--- config.mk ---
export PLATFORM = ihp-sg13g2
export DESIGN_NAME = mux_nto1_hs
export DESIGN_NICKNAME = d
export VERILOG_FILES = /design/src/rtl/mux_nto1_hs.sv
export SDC_FILE = /design/constraint.sdc
export NUM_CORES = 1
export LEC_CHECK = 0
export ABC_AREA = 1
export BUFFER_PORTS_ARGS = -buffer_cell sg13g2_buf_2
export CAP_MARGIN = 20
export CELL_PAD_IN_SITES_DETAIL_PLACEMENT = 0
export CELL_PAD_IN_SITES_GLOBAL_PLACEMENT = 1
export CORE_MARGIN = 17
export CORE_UTILIZATION = 35
export CTS_BUF_LIST = sg13g2_buf_8
export CTS_CLUSTER_SIZE = 8
export DETAILED_ROUTE_END_ITERATION = 16
export PLACE_DENSITY_LB_ADDON = 0.1
export SLEW_MARGIN = 20
export SYNTH_ARGS = -nofsm -noshare
export SYNTH_HDL_FRONTEND = slang
export SYNTH_SLANG_ARGS = --single-unit
--- constraint.sdc ---
create_clock -name clk -period 0.8 [get_ports clk]
set_clock_uncertainty 0.1 [all_clocks]
set_input_delay 0.16 -clock clk [delete_from_list [all_inputs] [get_ports clk]]
set_output_delay 0.16 -clock clk [all_outputs]
set_load 0.02 [all_outputs]
--- src/rtl/mux_nto1_hs.sv ---
// ============================================================================
// Module   : mux_nto1_hs
// Brief    : Registered N-to-1 multiplexer with valid/ready handshakes.
//            A request is captured in IDLE, forwarded in MUX and held in DONE
//            until the downstream accepts it.
// Config   : define MUX_SEL_RANGE_CHK_EN to build the out-of-range flag o_err.
// Revision : 1.0 - initial release
// ============================================================================
`default_nettype none

module mux_nto1_hs #(
    parameter int WIDTH  = 4,
    parameter int NUM_IN = 4,
    localparam int SEL_W = (NUM_IN > 1) ? $clog2(NUM_IN) : 1
) (
    input  logic                    clk,
    input  logic                    rst_n,
    input  logic [NUM_IN*WIDTH-1:0] i_data,
    input  logic [SEL_W-1:0]        i_sel,
    input  logic                    i_vld,
    output logic                    i_rdy,
    output logic [WIDTH-1:0]        y,
    output logic                    o_vld,
    input  logic                    o_rdy,
    output logic                    o_err
);

    localparam logic [1:0] S_IDLE = 2'd0;
    localparam logic [1:0] S_MUX  = 2'd1;
    localparam logic [1:0] S_DONE = 2'd2;

    logic [1:0]              r_state;
    logic [1:0]              w_state_nxt;
    logic [NUM_IN*WIDTH-1:0] r_data;
    logic [SEL_W-1:0]        r_sel;
    logic [WIDTH-1:0]        r_y;
    logic                    r_vld;
    logic [WIDTH-1:0]        w_mux;
    logic                    w_accept;

    assign w_accept = (r_state == S_IDLE) && i_vld;

    // State register
    always_ff @(posedge clk or negedge rst_n) begin
        if (!rst_n) begin
            r_state <= S_IDLE;
        end else begin
            r_state <= w_state_nxt;
        end
    end

    // Next-state logic; the unused encoding falls back to IDLE
    always_comb begin
        w_state_nxt = S_IDLE;
        case (r_state)
            S_IDLE:  w_state_nxt = i_vld ? S_MUX : S_IDLE;
            S_MUX:   w_state_nxt = S_DONE;
            S_DONE:  w_state_nxt = o_rdy ? S_IDLE : S_DONE;
            default: w_state_nxt = S_IDLE;
        endcase
    end

    always_ff @(posedge clk or negedge rst_n) begin
        if (!rst_n) begin
            r_data <= '0;
            r_sel  <= '0;
        end else if (w_accept) begin
            r_data <= i_data;
            r_sel  <= i_sel;
        end
    end

    // Selects with no matching input leave the result at zero
    always_comb begin
        w_mux = '0;
        for (int k = 0; k < NUM_IN; k++) begin
            if (int'(r_sel) == k) begin
                w_mux = r_data[k*WIDTH +: WIDTH];
            end
        end
    end

    // Output registers
    always_ff @(posedge clk or negedge rst_n) begin
        if (!rst_n) begin
            r_y   <= '0;
            r_vld <= 1'b0;
        end else begin
            case (r_state)
                S_MUX: begin
                    r_y   <= w_mux;
                    r_vld <= 1'b1;
                end
                S_DONE: begin
                    if (o_rdy) begin
                        r_vld <= 1'b0;
                    end
                end
                default: begin
                    r_vld <= r_vld;
                end
            endcase
        end
    end

`ifdef MUX_SEL_RANGE_CHK_EN
    localparam logic [SEL_W:0] c_num_in = (SEL_W+1)'(NUM_IN);

    logic r_err;
    logic w_out_of_range;

    assign w_out_of_range = ({1'b0, r_sel} >= c_num_in);

    always_ff @(posedge clk or negedge rst_n) begin
        if (!rst_n) begin
            r_err <= 1'b0;
        end else if (r_state == S_MUX) begin
            r_err <= w_out_of_range;
        end else if ((r_state == S_DONE) && o_rdy) begin
            r_err <= 1'b0;
        end
    end

    assign o_err = r_err;
`else
    assign o_err = 1'b0;
`endif

    assign i_rdy = (r_state == S_IDLE);
    assign y     = r_y;
    assign o_vld = r_vld;

endmodule

`default_nettype wire

# [After elaboration in Yosys (flattened, before gate mapping)]
# Cells that the tools add are included.
[classes] n_mux=9 reduce_logical=5 n_eq_ne=6
[ops] op="two-way mux 4 bit" count=4
[ops] op="== test 2 bit, second input constant" count=3
[ops] op="case mux 2 bit (3 select lines)" count=1
[ops] op="== test 2 x 1 -> 1 bit, second input constant" count=2
[ops] op="zero test 2 bit" count=2
[ops] op="two-way mux 1 bit" count=2
[ops] op="two-way mux 2 bit" count=1
[ops] op="!= test 2 bit, second input constant" count=1
[ops] op="case mux 1 bit (2 select lines)" count=1
[ops] op="AND reduction 2 bit" count=1
[ops] op="nonzero test 2 bit" count=1
[ops] op="logical AND 1 bit" count=1
[totals] out_inout_bits=7 ff_bits=25

# [Logic depth before layout (Yosys ltp)]
[depth] depth_word=5 ltp_mapped=6 mapped_depth_nobuf=5

# [Worst setup path after synthesis]
# No wires, ideal clock.
[synth_timing] path_type="reg2reg" startpoint="reg r_state[1]" endpoint="reg r_data[10]" synth_period_minus_slack_ps=914 slack_ps=-114 path_buffers=1 path_stages_with_launch=5 setup_ps=118 t_arrival_ps=696 cell_sequence="dfrbpq_1 nor2_2 nand2_2 buf_8 mux2_1"
[synth_via] elab_chain_len=2
[synth_rtl] element="start, declared" line_no="32" source="logic [1:0] r_state;"
[synth_rtl] element="start signal, assigned" line_no="48" source="r_state <= w_state_nxt;"
[synth_rtl] element="zero test 2 bit"
[synth_rtl] element="via i_rdy" line_no="21" source="output logic i_rdy,"
[synth_rtl] element="logical AND 1 bit" line_no="41" source="assign w_accept = (r_state == S_IDLE) && i_vld;"
[synth_rtl] element="end signal, assigned" line_no="68" source="r_data <= i_data;"
[synth_rtl] element="end, declared" line_no="34" source="logic [NUM_IN*WIDTH-1:0] r_data;"
# The timed path passes the listed nets, and every way through them passes these cells.
# A chain may end at the register's enable or synchronous reset.

# [Final worst setup path]
[layout_timing] startpoint="reg r_state[1]" endpoint="reg r_data[1]"
[layout_via] elab_chain_len=2
[layout_rtl] element="zero test 2 bit" line_no="41"
[layout_rtl] element="logical AND 1 bit" line_no="41"
# No other way between the ends.

==> summary.md <==
| Metric | Value |
|---|---|
| Flop pwr share | `0.547` |
| Minimum clock period | `between 800 and 900 ps` |
| CTS tree | `done` |
| Detailed-route via count | `829` |
| Max-cap viol count | `0` |
| TritonRoute pass-1 iters | `4` |
| Metal2 WL | `approximately 1.8 mm` |
| Yosys Warn Count | `1` |
| Post-synth top area cell | `dfrbpq_1` |
| Min-Delay Path Depth | `3` |
| Port Buffers | `27` |
| Delay-heaviest family, CP | `flip-flops` |
| DR WL Metal3 | `1.68 mm` |
| Cell Chain, Critical Path | `nor2_2 > nand2_2 > buf_4 > mux2_1` |
| Worst Min Path Start | `i_data[4]` |
| Synth Net Count | `126` |
| Failing checks | `setup timing` |
| Status | `finished, violations left` |
| Share of layout cells above drive strength 1 | `0.329` |
| Layout area overhead | `29.3%` |
| Clock sinks | `25` |
| Worst hold endpoint | `r_data[4]$_DFFE_PN0P_` |
| Routed length per instance | `22.1 um` |
| Max H-tree Level | `2` |
| Synth top area cells | `dfrbpq_1 60%, mux2_1 12%, nand3_1 8.1%, nor2_1 3.6%, inv_1 2.4%` |
| Post-layout nets | `179` |
| Tapcell Cnt | `0` |
| Max VDD drop | `~20 mV` |
| LEAKAGE | `191 nW` |
| Hold slack | `95.7 ps` |
| Syn avg cell area | `19.5 um2` |
| WL final | `3.49 mm` |
| Fillers | `~320` |
| # diodes | `0` |
| HPWL Detailed | `2.82 mm` |
| GRT Total Usage | `0.0435` |
| FF-to-FF path depth | `4` |
| Worst slew pin tran | `112 ps` |
| Post-Syn Area | `about 0.0020 mm2` |
| Initial drt markers | `21` |
| Initial antenna violation count | `0` |
| Post-synthesis sequential area ratio | `0.605` |
| Fmax | `1.20 GHz` |
| Critical path class | `flop to flop` |
| Synth cell types | `19` |
| First-pass GRT wire length | `~5.6 mm` |
| Vias in the first global route | `approximately 900` |
| Worst stage delay on the critical path | `180 ps` |
| Nature of the critical path startpoint | `flop` |
| Grt ovf | `0` |
| CP Buf/Inv Count | `1` |
| Dpl ws | `-37.0 ps` |
| RSZ-0062 raised after global routing | `true` |
| Final hold viol count | `0` |
| Final setup viols | `18` |
| Data arrival, critical path | `about 760 ps` |
| # DRC | `0` |
| Clock-pin transition on the worst setup and hold timing paths | `30 ps` |
| Synth top area share | `0.605` |
| CP max FO | `8` |
| R2R Path Start | `r_state[1]$_DFF_PN0_` |
| Clk pwr share | `0.155` |
| Sw power | `between 1 and 1.5 mW` |
| Core Area | `0.00541 mm2` |
| Initial Util | `0.374` |
| Largest net degree at the start of global routing | `9` |
| Sw Share | `0.233` |
| Die W | `about 110 um` |
| CP Data Required Time | `around 700 ps` |
| Clock Path Buffers | `2` |
| Period Utilization, post-route | `1.04` |
| Die Span Y | `110 um` |
| Final count of pins violating max slew | `0` |
| Gpl congestion | `0.478` |
| Routed vias/inst | `5.25` |
| Reg2reg setup slack | `-30 ps` |
| Max-fanout violation count | `0` |
| Power Density | `around 1900 mW/mm2` |
| Clk root buf | `buf_8` |
| Comb pwr share | `0.298` |
| Hold_buf cts | `0` |
| Die ar. | `0.0121 mm2` |
| Worst-Skew Late Latency | `roughly 140 ps` |
| Max transition margin | `0.955` |
| CP endpoint kind | `flop` |
| Ports | `29` |
| Num rows | `19` |
| CP max stage cell | `dfrbpq_2` |
| Sum Neg Setup Slack | `-297 ps` |
| DR WL Metal4 | `23 um` |
| Finished Layout Cells | `158` |
| Mapped Cells | `104` |
| Power after layout | `approximately 5.0 mW` |
| Hold Path Class | `input port to flop` |
| Total CTS buffers | `5` |
| Placed Instances | `148` |
| Post-route ant nets | `0` |
| Cell internal pwr | `3.83 mW` |
| Synth Register Bits | `25` |
| Reg-to-reg endpoint | `r_data[1]$_DFFE_PN0P_` |
| Final WS setup | `-31.6 ps` |
==> metal layers <==
layer / share of wire / global-route usage
Metal4: 0.0066 / 0
Metal5: 0 / 0
Metal2: 0.51 / 0.101
Metal3: 0.48 / 0.0757
==> final cells by class <==
cell class | instances | area, um2 | area share
flip-flops and latches | 25 | 1230 | 0.470
multi-input cells | 64 | 682 | 0.261
repair buffers | 50 | 501 | 0.191
clock buffers | 5 | 118 | 0.0450
inverters | 10 | 63.5 | 0.0243
clock inverters | 3 | 16.3 | 0.00624
tie cells | 1 | 7.26 | 0.00277
==> placed cells by master (no fill, tap or decap), types with 3 or more instances in the layout <==
cell type / n
nor2b_1: 4
buf_2: 32
buf_8: 9
inv_1: 10
nand2b_1: 4
dfrbpq_2: 3
o21ai_1: 3
a21oi_1: 5
dfrbpq_1: 22
nand2_1: 3
buf_1: 12
nor2_1: 10
nand3_1: 18
mux2_1: 13
==> power by group through the flow <==
stage	sequential, mW	combinational, mW	clock [mW]
after global placement	2.74	1.35	0
final	2.73	1.49	0.771
after floorplan	2.75	0.850	0
after global routing	2.79	1.66	0.833
after detailed placement	2.75	1.37	0
after CTS	2.74	1.46	0.788
==> synth_stat cells (all sizes together) <==
library cell  number
o21ai              3
nand3             18
nor2b              4
mux2              13
nor2              12
buf                4
dfrbpq            25
nand2b             4
nand2              4
inv               10
a22oi              1
tielo              1
a21oi              5
==> flip-flops by register name (all words and copies together) (netlist names) <==
signal / flops
r_state: 2
r_data: 16
r_sel: 2
y: 4
o_vld: 1
==> metrics by stage <==
stage / instance area, um2 / util
floorplan: 2030 / -
global placement: 2410 / 0.446
detailed placement: 2410 / 0.446
CTS: 2590 / 0.478
global route: 2620 / 0.484
finish: 2620 / 0.484
==> worst min-delay path, cell delays in order <==
cell	delay, ps
buf_2	60
nor2_1	50
a21oi_1	30
==> repair_timing <==
item                                    4_1_cts  5_1_grt
gates resized for setup                       5        6
pin swaps                                     0        9
setup buffers                                 1        2
endpoints found under the setup margin       23       23
==> cell families (layout without fill, tap and decap cells) <==
group,count (synthesis),after routing,synth area share
other,1,1,0.00358
and+or+nand+nor,42,42,0.179
DFF,25,25,0.605
muxes,13,13,0.116
AOI/OAI and AO/OA,9,9,0.0412
buffers and inverters,14,68,0.0547
==> worst max-delay path by stage <==
stage / startpoint / endpoint / slack [ps] / depth (start not counted)
2_1_floorplan: r_state[1]$_DFF_PN0_ / r_data[10]$_DFFE_PN0P_ / -110 / 4
3_3_place_gp: r_sel[0]$_DFFE_PN0P_ / y[0]$_DFFE_PN0P_ / -30 / 6
3_5_place_dp: r_sel[0]$_DFFE_PN0P_ / y[1]$_DFFE_PN0P_ / -40 / 6
4_1_cts: r_state[1]$_DFF_PN0_ / r_data[1]$_DFFE_PN0P_ / -50 / 4
5_1_grt: r_state[1]$_DFF_PN0_ / r_data[1]$_DFFE_PN0P_ / -90 / 4
6_report: r_state[1]$_DFF_PN0_ / r_data[1]$_DFFE_PN0P_ / -30 / 4
No activity file was read; power rests on OpenSTA's default activity.
